[src/rtl/dm_access_arbiter.sv]
// Round-robin sequencer sharing the big-endian data memory between two requesters.
// One word access in flight at a time: IDLE -> ACCESS -> WAIT x RD_LATENCY -> DONE.
module dm_access_arbiter #(
    parameter int MEM_BYTES  = 128,
    parameter int RD_LATENCY = 1
) (
    input  logic        clk,
    input  logic        rst_n,
    input  logic        r0_req,
    input  logic        r0_we,
    input  logic [31:0] r0_addr,
    input  logic [31:0] r0_wdata,
    output logic        r0_gnt,
    output logic        r0_rvalid,
    output logic [31:0] r0_rdata,
    output logic        r0_err,
    input  logic        r1_req,
    input  logic        r1_we,
    input  logic [31:0] r1_addr,
    input  logic [31:0] r1_wdata,
    output logic        r1_gnt,
    output logic        r1_rvalid,
    output logic [31:0] r1_rdata,
    output logic        r1_err,
    output logic [31:0] dm_addr,
    output logic [31:0] dm_data,
    output logic        dm_MemRead,
    output logic        dm_MemWrite,
    input  logic [31:0] dm_rdata
);

    typedef enum logic [1:0] {S_IDLE, S_ACCESS, S_WAIT, S_DONE} state_t;

    localparam logic [31:0] LAST_WORD = 32'(MEM_BYTES - 4);
    localparam logic [2:0]  CNT_LAST  = 3'(RD_LATENCY - 1);

    state_t      state, state_nxt;
    logic [2:0]  cnt;
    logic        last_gnt;
    logic        win_p0;
    logic        we_p0;
    logic        err_p0;
    logic [31:0] addr_p0;
    logic [31:0] wdata_p0;
    logic [31:0] rdata_p1;

    logic        req_any;
    logic        pick;
    logic        sel_we;
    logic [31:0] sel_addr;
    logic [31:0] sel_wdata;
    logic        sel_err;
    logic        in_access, in_wait, in_done;
    logic        access_ok;
    logic [31:0] rd_word;

    // Arbitration: a tie goes to the requester that was not granted last.
    always_comb begin
        req_any   = r0_req | r1_req;
        pick      = (r0_req && r1_req) ? ~last_gnt : ~r0_req;
        sel_we    = pick ? r1_we    : r0_we;
        sel_addr  = pick ? r1_addr  : r0_addr;
        sel_wdata = pick ? r1_wdata : r0_wdata;
        sel_err   = (sel_addr[1:0] != 2'b00) || (sel_addr > LAST_WORD);
    end

    always_comb begin
        state_nxt = state;
        unique case (state)
            S_IDLE:   if (req_any) state_nxt = S_ACCESS;
            S_ACCESS: state_nxt = S_WAIT;
            S_WAIT:   if (cnt == CNT_LAST) state_nxt = S_DONE;
            S_DONE:   state_nxt = S_IDLE;
            default:  state_nxt = S_IDLE;
        endcase
    end

    always_ff @(posedge clk or negedge rst_n) begin
        if (!rst_n) begin
            state    <= S_IDLE;
            cnt      <= 3'd0;
            last_gnt <= 1'b1;
            win_p0   <= 1'b0;
            we_p0    <= 1'b0;
            err_p0   <= 1'b0;
            addr_p0  <= 32'd0;
            wdata_p0 <= 32'd0;
            rdata_p1 <= 32'd0;
        end else begin
            state <= state_nxt;
            if (state == S_IDLE && req_any) begin
                win_p0   <= pick;
                last_gnt <= pick;
                we_p0    <= sel_we;
                err_p0   <= sel_err;
                // Rejected accesses leave the DM bus values untouched.
                if (!sel_err) begin
                    addr_p0  <= sel_addr;
                    wdata_p0 <= sel_wdata;
                end
            end
            if (state == S_ACCESS)
                cnt <= 3'd0;
            else if (state == S_WAIT)
                cnt <= cnt + 3'd1;
            if (state == S_WAIT && cnt == CNT_LAST && !we_p0 && !err_p0)
                rdata_p1 <= dm_rdata;
        end
    end

    // Outputs decode straight from reset registers so a reset drops them at once.
    always_comb begin
        in_access   = (state == S_ACCESS);
        in_wait     = (state == S_WAIT);
        in_done     = (state == S_DONE);
        access_ok   = !err_p0;
        rd_word     = (in_done && !we_p0 && access_ok) ? rdata_p1 : 32'd0;
        r0_gnt      = in_access && !win_p0;
        r1_gnt      = in_access &&  win_p0;
        r0_rvalid   = in_done && !win_p0;
        r1_rvalid   = in_done &&  win_p0;
        r0_err      = in_done && !win_p0 && err_p0;
        r1_err      = in_done &&  win_p0 && err_p0;
        r0_rdata    = win_p0 ? 32'd0 : rd_word;
        r1_rdata    = win_p0 ? rd_word : 32'd0;
        dm_addr     = addr_p0;
        dm_data     = wdata_p0;
        dm_MemRead  = (in_access || in_wait) && !we_p0 && access_ok;
        dm_MemWrite = in_access && we_p0 && access_ok;
    end

endmodule

[config.mk]
export PLATFORM = ihp-sg13g2
export DESIGN_NAME = dm_access_arbiter
export DESIGN_NICKNAME = d
export VERILOG_FILES = /design/src/rtl/dm_access_arbiter.sv
export SDC_FILE = /design/constraint.sdc
export NUM_CORES = 1
export LEC_CHECK = 0
export BUFFER_PORTS_ARGS = -buffer_cell sg13g2_buf_2
export CELL_PAD_IN_SITES_DETAIL_PLACEMENT = 1
export CELL_PAD_IN_SITES_GLOBAL_PLACEMENT = 1
export CORE_ASPECT_RATIO = 0.6
export CORE_MARGIN = 25
export CORE_UTILIZATION = 30
export DETAILED_ROUTE_END_ITERATION = 7
export PLACE_DENSITY_LB_ADDON = 0.05
export SETUP_SLACK_MARGIN = 0.3
export SYNTH_ARGS = -nofsm -noshare
export SYNTH_HDL_FRONTEND = slang
export SYNTH_SLANG_ARGS = --single-unit
[constraint.sdc]
create_clock -name clk -period 1.8 [get_ports clk]
set_input_delay 0.36 -clock clk [delete_from_list [all_inputs] [get_ports clk]]
set_output_delay 0.36 -clock clk [all_outputs]
set_load 0.01 [all_outputs]
[ihp-sg13g2_excerpts/config.mk]
# Excerpt of ihp-sg13g2/config.mk
# A value set with ?= is a default, which the design's own settings replace.
export DONT_USE_CELLS += \
sg13g2_lgcp_1 \
sg13g2_sighold \
sg13g2_slgcp_1 \
sg13g2_dfrbp_2
export IO_PLACER_V ?= Metal2
export IO_PLACER_H ?= Metal3
export MIN_ROUTING_LAYER    ?= Metal2
export MAX_ROUTING_LAYER    ?= Metal5
[ihp-sg13g2_excerpts/tech.lef]
# Excerpt of ihp-sg13g2/lef/sg13g2_tech.lef
LAYER Metal2
  TYPE ROUTING ;
  DIRECTION VERTICAL ;
  PITCH 0.48 ;
  WIDTH 0.20 ;
END Metal2
LAYER Metal3
  TYPE ROUTING ;
  DIRECTION HORIZONTAL ;
  PITCH 0.42 ;
  WIDTH 0.20 ;
END Metal3
LAYER Metal4
  TYPE ROUTING ;
  DIRECTION VERTICAL ;
  PITCH 0.48 ;
  WIDTH 0.20 ;
END Metal4
LAYER Metal5
  TYPE ROUTING ;
  DIRECTION HORIZONTAL ;
  PITCH 0.42 ;
  WIDTH 0.20 ;
END Metal5
# Excerpt of ihp-sg13g2/lef/sg13g2_stdcell.lef
SITE CoreSite
  CLASS CORE ;
  SIZE 0.48 BY 3.78 ;
END CoreSite
[ihp-sg13g2_excerpts/setRC.tcl]
# Excerpt of ihp-sg13g2/setRC.tcl
# Resistance in kohm and capacitance in pF, per um of wire. Final timing uses extracted values instead.
set_layer_rc -layer Metal2 -resistance 2.53519E-03 -capacitance 1.69121E-04
set_layer_rc -layer Metal3 -resistance 1.54329E-03 -capacitance 1.82832E-04
set_layer_rc -layer Metal4 -resistance 6.31424E-04 -capacitance 1.66454E-04
set_layer_rc -layer Metal5 -resistance 6.84051E-04 -capacitance 8.57431E-05
set_wire_rc -signal -resistance 2.07259E-03 -capacitance 1.73072E-04
set_wire_rc -clock -resistance 2.48603E-03 -capacitance 1.44812E-04
[ihp-sg13g2_excerpts/cells.lib]
/* Parts of the Liberty data used for synthesis and timing (excerpt, values as in the source). It
   holds, for a selection of cell families, the type with the most total area after synthesis (run
   1). It also covers part of the worst setup path after synthesis (run 1). Delay tables are given
   for some arcs of that path, cut to the rows and columns near its slews and loads. Of an arc's
   conditions, only those that set its delay on the path are kept. The other tables are samples, cut
   to their first index points. Everything else is left out. */
/* ihp-sg13g2/lib/sg13g2_stdcell_typ_1p20V_25C.lib */
library (sg13g2_stdcell_typ_1p20V_25C) {
  delay_model : table_lookup;
  capacitive_load_unit (1,pf);
  leakage_power_unit : "1pW";
  time_unit : "1ns";
  voltage_unit : "1V";
  nom_temperature : 25;
  nom_voltage : 1.2;
  operating_conditions (sg13g2_stdcell_typ_1p20V_25C) {
    process : 1;
    temperature : 25;
    voltage : 1.2;
  }
  lu_table_template (TIMING_DELAY_7x7ds1) {
    variable_1 : input_net_transition;
    variable_2 : total_output_net_capacitance;
  }
  power_lut_template (passive_POWER_7x1ds1) {
    variable_1 : input_transition_time;
  }
  cell (sg13g2_a22oi_1) {
    area : 10.8486;
    pin (Y) {
      direction : "output";
      function : "!((A1*A2)+(B1*B2))";
      timing () {
        related_pin : "B2";
        timing_sense : negative_unate;
        timing_type : combinational;
        when : "(A1 * !A2)";
        cell_rise (TIMING_DELAY_7x7ds1) {
          index_1 ("0.0186, 0.0966, 0.174, 0.3294");
          index_2 ("0.001, 0.0234");
          values ( \
            "0.0488768, 0.181292", \
            "0.0767183, 0.216653", \
            "0.0944001, 0.250369", \
            "0.118289, 0.310258" \
          );
        }
      }
    }
    pin (A1) {
      direction : "input";
      capacitance : 0.00310361;
      rise_capacitance : 0.00308057;
      fall_capacitance : 0.00312665;
    }
    pin (A2) {
      direction : "input";
      capacitance : 0.00309569;
      rise_capacitance : 0.00314706;
      fall_capacitance : 0.00304433;
    }
    pin (B1) {
      direction : "input";
      capacitance : 0.00303787;
      rise_capacitance : 0.00317505;
      fall_capacitance : 0.0029007;
    }
    pin (B2) {
      direction : "input";
      capacitance : 0.00301539;
      rise_capacitance : 0.00307879;
      fall_capacitance : 0.002952;
    }
  }
  cell (sg13g2_and2_1) {
    area : 9.072;
    cell_leakage_power : 137.61;
    pin (X) {
      direction : "output";
      function : "(A*B)";
    }
    pin (A) {
      direction : "input";
      capacitance : 0.00254256;
      rise_capacitance : 0.00254437;
      fall_capacitance : 0.00254074;
    }
    pin (B) {
      direction : "input";
      capacitance : 0.00253612;
      rise_capacitance : 0.0025895;
      fall_capacitance : 0.00248274;
    }
  }
  cell (sg13g2_buf_16) {
    area : 45.36;
    cell_leakage_power : 1385.39;
    pin (X) {
      direction : "output";
      function : "A";
      timing () {
        related_pin : "A";
        timing_sense : positive_unate;
        timing_type : combinational;
        cell_rise (TIMING_DELAY_7x7ds1) {
          index_1 ("0.0186, 0.0966");
          index_2 ("0.001, 0.3744");
          values ( \
            "0.0559696, 0.129942", \
            "0.09361, 0.168776" \
          );
        }
      }
    }
    pin (A) {
      direction : "input";
      capacitance : 0.0170499;
      rise_capacitance : 0.0173358;
      fall_capacitance : 0.016764;
    }
  }
  cell (sg13g2_dfrbpq_1) {
    area : 48.9888;
    cell_leakage_power : 510.516;
    pin (Q) {
      direction : "output";
      function : "IQ";
    }
    pin (CLK) {
      direction : "input";
      capacitance : 0.00276968;
      rise_capacitance : 0.00296935;
      fall_capacitance : 0.00253673;
      internal_power () {
        rise_power (passive_POWER_7x1ds1) {
          index_1 ("0.0186, 0.0966, 0.174");
          values ( \
            "0.0110468, 0.0106605, 0.0106869" \
          );
        }
      }
    }
    pin (D) {
      direction : "input";
      capacitance : 0.00141962;
      rise_capacitance : 0.00140953;
      fall_capacitance : 0.00142972;
    }
    pin (RESET_B) {
      direction : "input";
      capacitance : 0.00508666;
      rise_capacitance : 0.00509659;
      fall_capacitance : 0.00507838;
    }
    ff (IQ,IQN) {
      clear : "RESET_B'";
      clocked_on : "CLK";
      next_state : "D";
    }
  }
  cell (sg13g2_mux2_1) {
    area : 18.144;
    cell_leakage_power : 246.339;
    pin (X) {
      direction : "output";
      function : "(!S*A0)+(S*A1)";
      timing () {
        related_pin : "S";
        timing_sense : negative_unate;
        timing_type : combinational;
        when : "(A0 * !A1)";
        cell_fall (TIMING_DELAY_7x7ds1) {
          index_1 ("0.0186, 0.0966");
          index_2 ("0.001, 0.0234");
          values ( \
            "0.138607, 0.204684", \
            "0.171992, 0.237997" \
          );
        }
      }
    }
    pin (A0) {
      direction : "input";
      capacitance : 0.00278055;
      rise_capacitance : 0.00282301;
      fall_capacitance : 0.00273808;
    }
    pin (A1) {
      direction : "input";
      capacitance : 0.00288461;
      rise_capacitance : 0.0029269;
      fall_capacitance : 0.00284232;
    }
    pin (S) {
      direction : "input";
      capacitance : 0.00505031;
      rise_capacitance : 0.00509659;
      fall_capacitance : 0.00500403;
    }
  }
  cell (sg13g2_nand4_1) {
    area : 10.8864;
    pin (Y) {
      direction : "output";
      function : "!(A*B*C*D)";
      timing () {
        related_pin : "D";
        timing_sense : negative_unate;
        timing_type : combinational;
        cell_fall (TIMING_DELAY_7x7ds1) {
          index_1 ("0.0966, 0.174");
          index_2 ("0.001, 0.0234");
          values ( \
            "0.108794, 0.289985", \
            "0.1265, 0.313436" \
          );
        }
      }
    }
    pin (A) {
      direction : "input";
      capacitance : 0.00287103;
      rise_capacitance : 0.00290247;
      fall_capacitance : 0.00283958;
    }
    pin (B) {
      direction : "input";
      capacitance : 0.00301034;
      rise_capacitance : 0.00310698;
      fall_capacitance : 0.00291369;
    }
    pin (C) {
      direction : "input";
      capacitance : 0.00302907;
      rise_capacitance : 0.00313842;
      fall_capacitance : 0.00291972;
    }
    pin (D) {
      direction : "input";
      capacitance : 0.00299934;
      rise_capacitance : 0.00312127;
      fall_capacitance : 0.00287742;
    }
  }
  cell (sg13g2_nor2b_1) {
    area : 9.072;
    cell_leakage_power : 130.258;
    pin (Y) {
      direction : "output";
      function : "!(A+!B_N)";
    }
    pin (A) {
      direction : "input";
      capacitance : 0.00292348;
      rise_capacitance : 0.00299738;
      fall_capacitance : 0.00284958;
    }
    pin (B_N) {
      direction : "input";
      capacitance : 0.00226593;
      rise_capacitance : 0.00229613;
      fall_capacitance : 0.00223574;
    }
  }
  cell (sg13g2_or4_1) {
    area : 14.5152;
    pin (X) {
      direction : "output";
      function : "(A+B+C+D)";
      timing () {
        related_pin : "A";
        timing_sense : positive_unate;
        timing_type : combinational;
        cell_fall (TIMING_DELAY_7x7ds1) {
          index_1 ("0.0186, 0.0966, 0.174");
          index_2 ("0.001, 0.0234, 0.039");
          values ( \
            "0.186325, 0.273292, 0.314355", \
            "0.21251, 0.299456, 0.341238", \
            "0.231399, 0.318971, 0.360401" \
          );
        }
      }
    }
    pin (A) {
      direction : "input";
      capacitance : 0.00258785;
      rise_capacitance : 0.00260102;
      fall_capacitance : 0.00257468;
    }
    pin (B) {
      direction : "input";
      capacitance : 0.00249715;
      rise_capacitance : 0.00253225;
      fall_capacitance : 0.00246206;
    }
    pin (C) {
      direction : "input";
      capacitance : 0.00246439;
      rise_capacitance : 0.00251537;
      fall_capacitance : 0.00241342;
    }
    pin (D) {
      direction : "input";
      capacitance : 0.00238229;
      rise_capacitance : 0.00248657;
      fall_capacitance : 0.00227801;
    }
  }
}
# Cells and area after synthesis (run 1), for the excerpt's cell types
[synth_cell_usage]
columns = ["lib_cell", "count", "total_area_um2"]
rows = [
  ["dfrbpq_1", 105, 5143.8],
  ["mux2_1", 108, 1959.6],
  ["and2_1", 68, 616.9],
  ["nor2b_1", 29, 263.1],
  ["buf_16", 4, 181.4],
  ["or4_1", 6, 87.1],
  ["nand4_1", 4, 43.5],
  ["a22oi_1", 1, 10.8],
  ["other types (16)", 71, 678.6],
  ["all cells", 396, 8984.9],
]

# Cell delays on the worst setup path before layout (run 1)
# No wires, ideal clock.
[synth_launch]
path_kind = "input-to-reg"
input_arrival_ns = 0.3600
[synth_arcs]
columns = ["lib_cell", "pins", "edge_in_out", "input_transition_ns", "fanout", "load_pF", "arc_delay_ns", "t_out_ns"]
rows = [
  ["or4_1", "A -> X", "fall -> fall", 0.0000, 1, 0.0027, 0.1868, 0.5468],
  ["nor4_1", "D -> Y", "fall -> rise", 0.0412, 1, 0.0031, 0.1039, 0.6508],
  ["nand4_1", "D -> Y", "rise -> fall", 0.1171, 1, 0.0030, 0.1294, 0.7802],
  ["a22oi_1", "B2 -> Y", "fall -> rise", 0.1010, 1, 0.0039, 0.0957, 0.8758],
  ["buf_4", "A -> X", "rise -> rise", 0.0834, 2, 0.0260, 0.1262, 1.0021],
  ["buf_16", "A -> X", "rise -> rise", 0.0451, 10, 0.0852, 0.0856, 1.0876],
  ["buf_16", "A -> X", "rise -> rise", 0.0360, 10, 0.0510, 0.0743, 1.1619],
  ["mux2_1", "S -> X", "rise -> fall", 0.0273, 1, 0.0014, 0.1436, 1.3055],
]
[synth_path_end]
arrival_time_ns = 1.3055
required_ns = 1.6782
slack_ns = 0.3727

==> summary.md, run 1 <==
| Metric | Value |
|---|---|
| Hold wc startpoint | `dm_rdata[12]` |
| Num tapcells | `0` |
| Core ar. | `0.0295 mm^2` |
| Post-route setup TNS | `0 ns` |
| Final WS setup | `about 0.28 ns` |
| Internal reg-to-reg setup slack | `just under 0.4 ns` |
| Maximum buffer depth of the clock tree | `2` |
| # diodes | `0` |
| Non-Filler Instances | `781` |
| Hold Path End | `rdata_p1[12]` |
| Unique masters post-synth | `24` |
| Skew final | `0.00524 ns` |
| MaxCap Viol Count | `0` |
| FF-to-FF path depth | `8` |
| Initial antenna violation count | `0` |
| Post-synthesis cell area | `0.00898 mm^2` |
| Setup WS pre-CTS | `-0.187 ns` |
| RSZ-0062 raised after global routing | `yes` |
| Clk sinks | `105` |
| DR vias/cell | `5.37` |
| Final worst path period share | `84.2%` |
| Starting Density | `30.5%` |
| Worst rel slew slack | `90.7%` |
| Status | `finished with violations` |
| Slew Limit Fails | `0` |
| Reg2reg end | `dm_data[12]` |
| Hold Path Class | `in2reg` |
| Full die area | `about 0.050 mm^2` |
| Metal4 wire len | `100 um` |
| Final hold vios | `0` |
| List of most frequent post-synthesis cells | `mux2_1, dfrbpq_1, and2_1, nor2b_1, buf_1` |
| Fmax | `660 MHz` |
| Seq cells post-synth | `105` |
| Chip width | `273 um` |
| Crit path time final | `1.52 ns` |
| Metal2 Routed Length | `16600 um` |
| First-pass GRT wire length | `40200 um` |
| Worst Path Max Fanout | `3` |
| Overall routing resource usage | `7.28%` |
| CP arrival | `1.16 ns` |
| Io pins | `302` |
| Synthesis-to-finish area growth | `46.4%` |
| Synth Flop Type | `dfrbpq_1` |
| Root buf cell | `buf_8` |
| Crit path kind | `reg2out` |
| Detailed-route DRC error count | `0` |
| Placed cell count | `737` |
| Port Buffers | `301` |
| Mean routed wirelength per cell | `36.9 um` |
| Clk slew on worst S/H paths | `0.03 ns` |
| P per Cell Area | `471 mW/mm^2` |
| Final Net Count | `942` |
| Syn Area/Cell | `22.7 um^2` |
| Share of cells above drive strength 1 | `47.1%` |
| Total routed wirelength | `28800 um` |
| Syn nets | `562` |
| Gate Count Post-Synth | `396` |
| Gpl congestion | `0.583` |
| Yosys top cell by area | `dfrbpq_1` |
| Pins over their fanout limit | `1` |
| Measured slew at the worst slew-check pin | `0.232 ns` |
| Violated checks | `max-fanout violations` |
| Clock Latency Late Sink | `0.30 ns` |
| # H-tree levels | `4` |
| Cell with the most instances after synthesis | `mux2_1` |
| TritonCTS clock tree | `done` |
| Metal3 wire len | `12100 um` |
| TritonCTS Buffers | `17` |
| Via count | `4194` |
| Total power | `0.00620 W` |
| Reg2reg start | `state[1]` |
| Yosys top cell area share | `a little under three fifths` |
| VDD IR max | `roughly 0.004 V` |
| Row cnt | `35` |
| Seq/Total Area, Yosys | `57.2%` |
| Antenna viol nets, final | `0` |
| Top post-synthesis cells by area | `dfrbpq_1, mux2_1, and2_1` |
| Grt ovf | `0` |
| Crit. End Element | `primary output` |
| Vias in the first global route | `4742` |
| Leakage power | `1060 nW` |
| Die height | `184 um` |
| Yosys warning count | `1` |
| Worst EP required | `roughly 1.4 ns` |
| Setup violators final | `0` |
| Post-DP HPWL | `24300 um` |
| Worst Setup Start Kind | `register` |
| Hold Crit Depth | `2` |
| Starting DRT DRC Count | `approximately 190` |
| Pin count of the biggest net entering global routing | `17` |
| Drt first pass iters | `4` |
[power by group]
| part | total (W) | switching (W) | internal (W) |
|---|---|---|---|
| Combinational | 0.000727 | 0.000343 | 0.000383 |
| Sequential | 0.00343 | 0.0000933 | 0.00334 |
| Clock | 0.00204 | 0.000700 | 0.00134 |
| Total | 0.00620 | 0.00114 | 0.00506 |
[timing repair]
item,4_1_cts,5_1_grt
pin swaps,6,8
gates resized for setup,39,23
hold buffers,0,0
setup endpoints to repair,118,129
setup buffers,14,6
[critical path, stage by stage, from the launching register on]
cell	delay, ns
dfrbpq_2	0.20
nand2_2	0.09
buf_1	0.09
buf_1	0.06
buf_1	0.07
buf_2	0.09
nor2_2	0.08
and2_1	0.10
buf_2	0.09
[per-stage QoR]
step,util [%],instance area [um^2],hold slack (ns)
after global routing,44.6,13200,0.223
final,44.6,13200,0.257
after detailed placement,40.3,11900,0.269
after floorplan,-,8980,0.281
after global placement,40.2,11800,0.265
after CTS,43.9,12900,0.226
[state kept, by name, summed over array words and instances (netlist names)]
name / count
we_p0: 1
err_p0: 1
state: 2
last_gnt: 1
dm_data: 32
dm_addr: 32
cnt: 3
win_p0: 1
rdata_p1: 32
[cells by family (layout without fill, tap and decap cells)]
| logic type | count (synthesis) | after routing | share of synthesized area, % |
|---|---|---|---|
| muxes | 108 | 108 | 21.8 |
| AOI/OAI and AO/OA | 10 | 10 | 1.03 |
| DFF | 105 | 105 | 57.2 |
| and+or+nand+nor | 144 | 144 | 15.4 |
| buffers and inverters | 29 | 414 | 4.54 |
[how the worst max path moves through the flow]
| stage | from | end | slack [ns] | depth (start not counted) |
|---|---|---|---|---|
| finish | state[1] | r0_err | 0.28 | 8 |
| global route | state[1] | r1_rdata[27] | 0.18 | 6 |
| CTS | state[0] | r1_rdata[11] | 0.26 | 6 |
| detailed placement | r1_addr[13] | dm_data[23] | -0.19 | 9 |
| global placement | r1_addr[13] | dm_addr[18] | 0.04 | 9 |
| floorplan | r1_addr[13] | dm_addr[2] | 0.37 | 8 |
[final cells by class]
class | count | area, um^2
fillers | 1983 | 16300
inverters | 5 | 30.8
clock inverters | 7 | 38.1
clock buffers | 17 | 749
flip-flops and latches | 105 | 5150
multi-input cells | 262 | 3460
repair buffers | 385 | 3720
[per-layer routing]
metal | track usage, % | share of wire [%] | vias to the layer above
Metal1 | - | - | 2211
Metal2 | 18.6 | 58 | 1962
Metal3 | 11.3 | 42 | 21
Metal4 | 0 | 0.35 | 0
Metal5 | 0 | 0 | -
[cell usage in the layout (no fill, tap or decap), types with 6 or more instances in the layout]
| master | n |
|---|---|
| buf_8 | 14 |
| inv_1 | 10 |
| dfrbpq_1 | 101 |
| nor2b_1 | 29 |
| buf_1 | 52 |
| mux2_1 | 108 |
| or4_1 | 6 |
| o21ai_1 | 6 |
| nor3_1 | 8 |
| buf_16 | 19 |
| buf_2 | 312 |
| and2_1 | 68 |
Power figures use the tool's default switching activity.
==> inputs of run 2 (changes only) <==
- clock period: 1.8 -> 1.25 ns (I/O delays scaled with it)
==> run 2 against run 1 <==
Net effect:
- the flow finishes with violations (max-fanout violations, negative setup slack)
- final cell count increased by 2.7%
- via count about the same
- critical path type unchanged
- sequential power up 44%
- core utilization increased by 3.1 points
- largest power group unchanged
- sequential share of layout area down 2.6 points
- worst setup slack worse by 0.42 ns
==> summary.md, run 2 (synthesized netlist as in run 1, its figures left out) <==
| Metric | Value |
|---|---|
| VDD IR max | `0.0141 V` |
| # H-tree levels | `4` |
| Vias in the first global route | `4936` |
| Violated checks | `max-fanout violations, negative setup slack` |
| Clk slew on worst S/H paths | `0.03 ns` |
| Post-route setup TNS | `-8.04 ns` |
| Worst path max stage delay | `approximately 0.19 ns` |
| Crit path kind | `reg2out` |
| Grt ovf | `0` |
| Final worst path period share | `111%` |
| Full die area | `approximately 0.050 mm^2` |
| # diodes | `0` |
| Hold Path Class | `in2reg` |
| RSZ-0062 raised after global routing | `yes` |
| Chip width | `between 200 and 300 um` |
| First-pass GRT wire length | `39300 um` |
| Pins over their fanout limit | `1` |
| Core ar. | `between 0.02 and 0.03 mm^2` |
| Sw Share | `17.7%` |
| Num tapcells | `0` |
| Crit path time final | `1.39 ns` |
| Share of cells above drive strength 1 | `50.2%` |
| CP arrival | `1.14 ns` |
| Cells along the critical path | `buf_2, buf_8, buf_8, nand2b_1, and2_2, nor3_2, buf_2` |
| Final WS setup | `-0.137 ns` |
| Total routed wirelength | `27800 um` |
| Starting Density | `~30%` |
| Root buf cell | `buf_8` |
| Fillers | `1897` |
| Worst Setup Start Kind | `register` |
| DR vias/cell | `5.23` |
| Register area | `0.00515 mm^2` |
| Clk sinks | `105` |
| TritonCTS clock tree | `done` |
| Slew Limit Fails | `0` |
| Clock Latency Late Sink | `0.29 ns` |
| Port Buffers | `301` |
| Via count | `4198` |
| Placed Area | `0.0122 mm^2` |
| Pin count of the biggest net entering global routing | `17` |
| Flop pwr share | `53.8%` |
| Skew final | `0.00437 ns` |
| Largest delay contributor family on the critical path | `buffers and inverters` |
| Critical Path Slowest Stage Cell | `dfrbpq_2` |
| Status | `finished with violations` |
| Initial antenna violation count | `0` |
| Final Net Count | `between 900 and 1000` |
| Detailed-route DRC error count | `0` |
| Row cnt | `35` |
| Worst hold slack | `0.148 ns` |
| MaxCap Viol Count | `0` |
| Design Area, Final | `between 0.01 and 0.015 mm^2` |
| Io pins | `~300` |
| Worst EP required | `1.00 ns` |
| TritonCTS Buffers | `17` |
| Post-DP HPWL | `23800 um` |
| Logic pwr share | `13.5%` |
| Clock share of power | `32.7%` |
| Antenna viol nets, final | `0` |
| P per Cell Area | `652 mW/mm^2` |
| Measured slew at the worst slew-check pin | `about 0.24 ns` |
| Setup violators final | `approximately 110` |
| Maximum buffer depth of the clock tree | `2` |
| Internal | `approximately 0.0075 W` |
| Starting DRT DRC Count | `202` |
| Worst rel slew slack | `90.5%` |
| Crit. End Element | `primary output` |
| Fmax | `721 MHz` |
| Synthesis-to-finish area growth | `56.6%` |
| Gpl congestion | `0.592` |
| WP buf/inv | `4` |
| Drt first pass iters | `4` |
| Sw Pwr | `0.00163 W` |
| Commonest non-fill, non-tap cell in the layout | `buf_2` |
| Die height | `between 150 and 200 um` |
| Final hold vios | `0` |
| Worst Path Max Fanout | `8` |
| Overall routing resource usage | `7.04%` |
| Most frequent cells in the layout | `buf_2, mux2_1, dfrbpq_1, and2_1, buf_1` |
| Mean routed wirelength per cell | `34.6 um` |
| Leakage power | `1030 nW` |
| Multi-input gate area | `0.00350 mm^2` |
==> run 2: cell types whose count changed in the layout (fill, tap and decap cells not counted), moves of 2 or more <==
| cell | previous run | this run |
|---|---|---|
| buf_8 | 14 | 39 |
| buf_1 | 52 | 43 |
| buf_16 | 19 | 28 |
| buf_4 | 5 | 2 |
| nor3_1 | 8 | 6 |
| nor3_2 | 1 | 3 |
==> run 2: path summary, 6_finish.rpt <==
kind,slack [ns],to,cells after the start,start
hold / removal,0.15,rdata_p1[26],2,dm_rdata[26]
max in group asynchronous,0.54,rdata_p1[16],4,rst_n
setup reg to reg,-0.04,dm_data[25],9,state[0]
min in group asynchronous,0.24,rdata_p1[9],1,rst_n
hold reg to reg,0.27,dm_addr[16],1,dm_addr[16]
setup / recovery,-0.14,dm_MemRead,7,state[0]
==> run 2: power by group through the flow <==
stage / logic, W / clock network [W] / registers, W
floorplan: 0.000525 / 0 / 0.00494
global placement: 0.000984 / 0 / 0.00497
detailed placement: 0.00100 / 0 / 0.00497
CTS: 0.00117 / 0.00309 / 0.00493
global route: 0.00135 / 0.00320 / 0.00495
finish: 0.00124 / 0.00300 / 0.00493
==> run 2: layout make-up <==
type	instances	area share, %
Multi-Input combinational cell	262	24.9
Sequential cell	105	36.6
Timing Repair Buffer	398	32.3
Clock inverter	7	0.271
Clock buffer	25	5.74
Inverter	5	0.245
==> run 2: metal layers <==
| layer | global-route usage [%] | vias to the layer above | routed length (um) |
|---|---|---|---|
| Metal2 | 16.7 | 1934 | 14900 |
| Metal4 | 0 | 0 | 104 |
| Metal5 | 0 | - | 0 |
| Metal3 | 11.9 | 14 | 12800 |
| Metal1 | - | 2250 | - |
==> run 2: stage by stage <==
| stage | setup slack (ns) | power (W) | utilization (%) | instances |
|---|---|---|---|---|
| 2_1_floorplan | -0.0503 | 0.00546 | - | 396 |
| 3_3_place_gp | -0.217 | 0.00595 | 41.4 | 740 |
| 3_5_place_dp | -0.455 | 0.00597 | 41.4 | 742 |
| 4_1_cts | -0.167 | 0.00919 | 47.4 | 793 |
| 5_1_grt | -0.225 | 0.00950 | 47.8 | 802 |
| 6_report | -0.137 | 0.00917 | 47.8 | 802 |
==> run 2: what timing repair did <==
item | 4_1_cts | 5_1_grt
hold buffers | 0 | 0
endpoints found under the setup margin | 170 | 173
resized for setup | 85 | 7
cloned | 0 | 0
setup buffers | 19 | 9
pin swaps | 12 | 9
==> inputs of run 3 (changes only) <==
- GPL_TIMING_DRIVEN: default -> 0
==> run 3 against run 2 <==
Net effect:
- the flow still finishes with violations (max-fanout violations, negative setup slack)
- final area up 5.0%
- via count increased by 2.0%
- combinational power is 17% higher
- critical path depth increased by 2
- largest power group unchanged
==> summary.md, run 3 (synthesized netlist as in run 1, its figures left out) <==
| Metric | Value |
|---|---|
| TritonCTS clock tree | `done` |
| Final worst path period share | `128%` |
| Full die area | `around 0.05 mm^2` |
| Final hold vios | `0` |
| Final WS setup | `-0.354 ns` |
| # H-tree levels | `4` |
| Chip width | `273 um` |
| Pins over their fanout limit | `1` |
| Fillers | `1856` |
| Detailed-route DRC error count | `0` |
| Die height | `184 um` |
| Vias in the first global route | `4790` |
| Status | `finished with violations` |
| TritonCTS Buffers | `17` |
| Clock Latency Late Sink | `0.30 ns` |
| # diodes | `0` |
| Maximum buffer depth of the clock tree | `2` |
| Root buf cell | `buf_8` |
| Grt ovf | `0` |
| VDD IR max | `0.00832 V` |
| Row cnt | `35` |
| Gpl congestion | `0.595` |
| Worst Setup Start Kind | `register` |
| Crit. End Element | `primary output` |
| Mean routed wirelength per cell | `around 37 um` |
| Skew final | `0.00532 ns` |
| Drt first pass iters | `4` |
| Clk slew on worst S/H paths | `0.03 ns` |
| Hold wc startpoint | `dm_rdata[2]` |
| Crit path time final | `1.60 ns` |
| Num tapcells | `0` |
| Total routed wirelength | `29800 um` |
| Hold Path End | `rdata_p1[2]` |
| Worst EP required | `1.00 ns` |
| Overall routing resource usage | `under 10%` |
| Io pins | `302` |
| CP arrival | `roughly 1.4 ns` |
| Crit path kind | `reg2out` |
| FF-to-FF path depth | `12` |
| RSZ-0062 raised after global routing | `yes` |
| Post-DP HPWL | `24600 um` |
| Worst Path Max Fanout | `8` |
| Clk sinks | `between 100 and 150` |
| Slew Limit Fails | `0` |
| Most frequent cells in the layout | `buf_2, mux2_1, dfrbpq_1, and2_1, buf_16` |
| Initial antenna violation count | `0` |
| Starting Density | `30.5%` |
| Leakage power | `1010 nW` |
| Setup WS pre-CTS | `-1.03 ns` |
| Violated checks | `max-fanout violations, negative setup slack` |
| DR vias/cell | `5.28` |
| Starting DRT DRC Count | `174` |
| Post-route setup TNS | `-41.87 ns` |
| Reg2reg end | `dm_data[22]` |
| Reg2reg start | `state[0]` |
| Share of cells above drive strength 1 | `51.9%` |
| Synthesis-to-finish area growth | `64.5%` |
| Worst hold slack | `0.143 ns` |
| Via count | `about 4300` |
| Measured slew at the worst slew-check pin | `approximately 0.25 ns` |
| Commonest non-fill, non-tap cell in the layout | `buf_2` |
| Core ar. | `a little under 0.03 mm^2` |
| Worst rel slew slack | `90.1%` |
| Final Net Count | `964` |
| Core Util, Final | `50.2%` |
| Pin count of the biggest net entering global routing | `17` |
| Antenna viol nets, final | `0` |
| Internal reg-to-reg setup slack | `-0.30 ns` |
| Port Buffers | `301` |
| Hold Crit Depth | `2` |
| Hold Path Class | `in2reg` |
| First-pass GRT wire length | `roughly 40000 um` |
| Post-CTS Hold Buffers | `0` |
| Fmax | `623 MHz` |
| Setup violators final | `168` |
| MaxCap Viol Count | `0` |
| P per Cell Area | `640 mW/mm^2` |
-- run 3: cell count changes in the layout (fill, tap and decap cells not counted), moves of 4 or more --
cell | before | now
nor2b_2 | 1 | 11
buf_8 | 39 | 23
buf_16 | 28 | 50
buf_2 | 311 | 307
nor2b_1 | 28 | 18
buf_4 | 2 | 6
-- run 3: how the worst max path moves through the flow --
stage / startpoint / end / slack [ns] / cells past startpoint
finish: state[0] / r0_rdata[21] / -0.35 / 9
global route: state[0] / r0_rdata[21] / -0.46 / 9
CTS: state[0] / r0_rdata[13] / -0.38 / 9
detailed placement: r0_req / dm_addr[4] / -1.03 / 12
global placement: rst_n / dm_data[29] / -0.64 / 1
floorplan: r1_addr[13] / dm_addr[2] / -0.05 / 8
-- run 3: where the power goes --
part	switching (W)	internal, W
registers	0.000153	0.00481
logic	0.000556	0.000898
clock network	0.00104	0.00200
total	0.00175	0.00771
-- run 3: through the flow --
| step | cell area, um^2 | std cells | power (W) |
|---|---|---|---|
| floorplan | 9160 | 396 | 0.00546 |
| global placement | 11900 | 697 | 0.00585 |
| detailed placement | 12200 | 737 | 0.00591 |
| CTS | 13800 | 789 | 0.00921 |
| global route | 14800 | 811 | 0.00978 |
| finish | 14800 | 811 | 0.00946 |
-- run 3: layout make-up --
| type | count | area (um^2) | share of cell area [%] |
|---|---|---|---|
| inverter | 5 | 29.0 | 0.196 |
| sequential | 105 | 5150 | 34.8 |
| clock inverter | 7 | 38.1 | 0.258 |
| buffer | 24 | 738 | 5.00 |
| timing repair buffer | 383 | 4470 | 30.3 |
| multi-input combinational | 262 | 3550 | 24.0 |
| clock buffer | 25 | 807 | 5.46 |
-- run 3: repair_timing --
action / CTS / global route
endpoints found under the setup margin: 177 / 171
endpoints found under the hold margin: 0 / 0
resized for setup: 86 / 76
setup buffers: 20 / 22
cloned: 0 / 0
pin swaps: 10 / 9
-- run 3: routing by layer --
layer	track usage, %	routed length [um]	share of wire (%)
Metal5	0	0	0
Metal3	12.4	13500	45
Metal4	0	164	0.55
Metal2	17.8	16200	54
-- run 3: worst max-delay path, stage by stage, from the launching register on --
cell and delay [ns]:
dfrbpq_2 0.19, buf_8 0.08, buf_16 0.06, nand2_2 0.09
nor4_2 0.16, buf_8 0.14, buf_16 0.08, buf_16 0.07
and2_1 0.09, buf_2 0.10
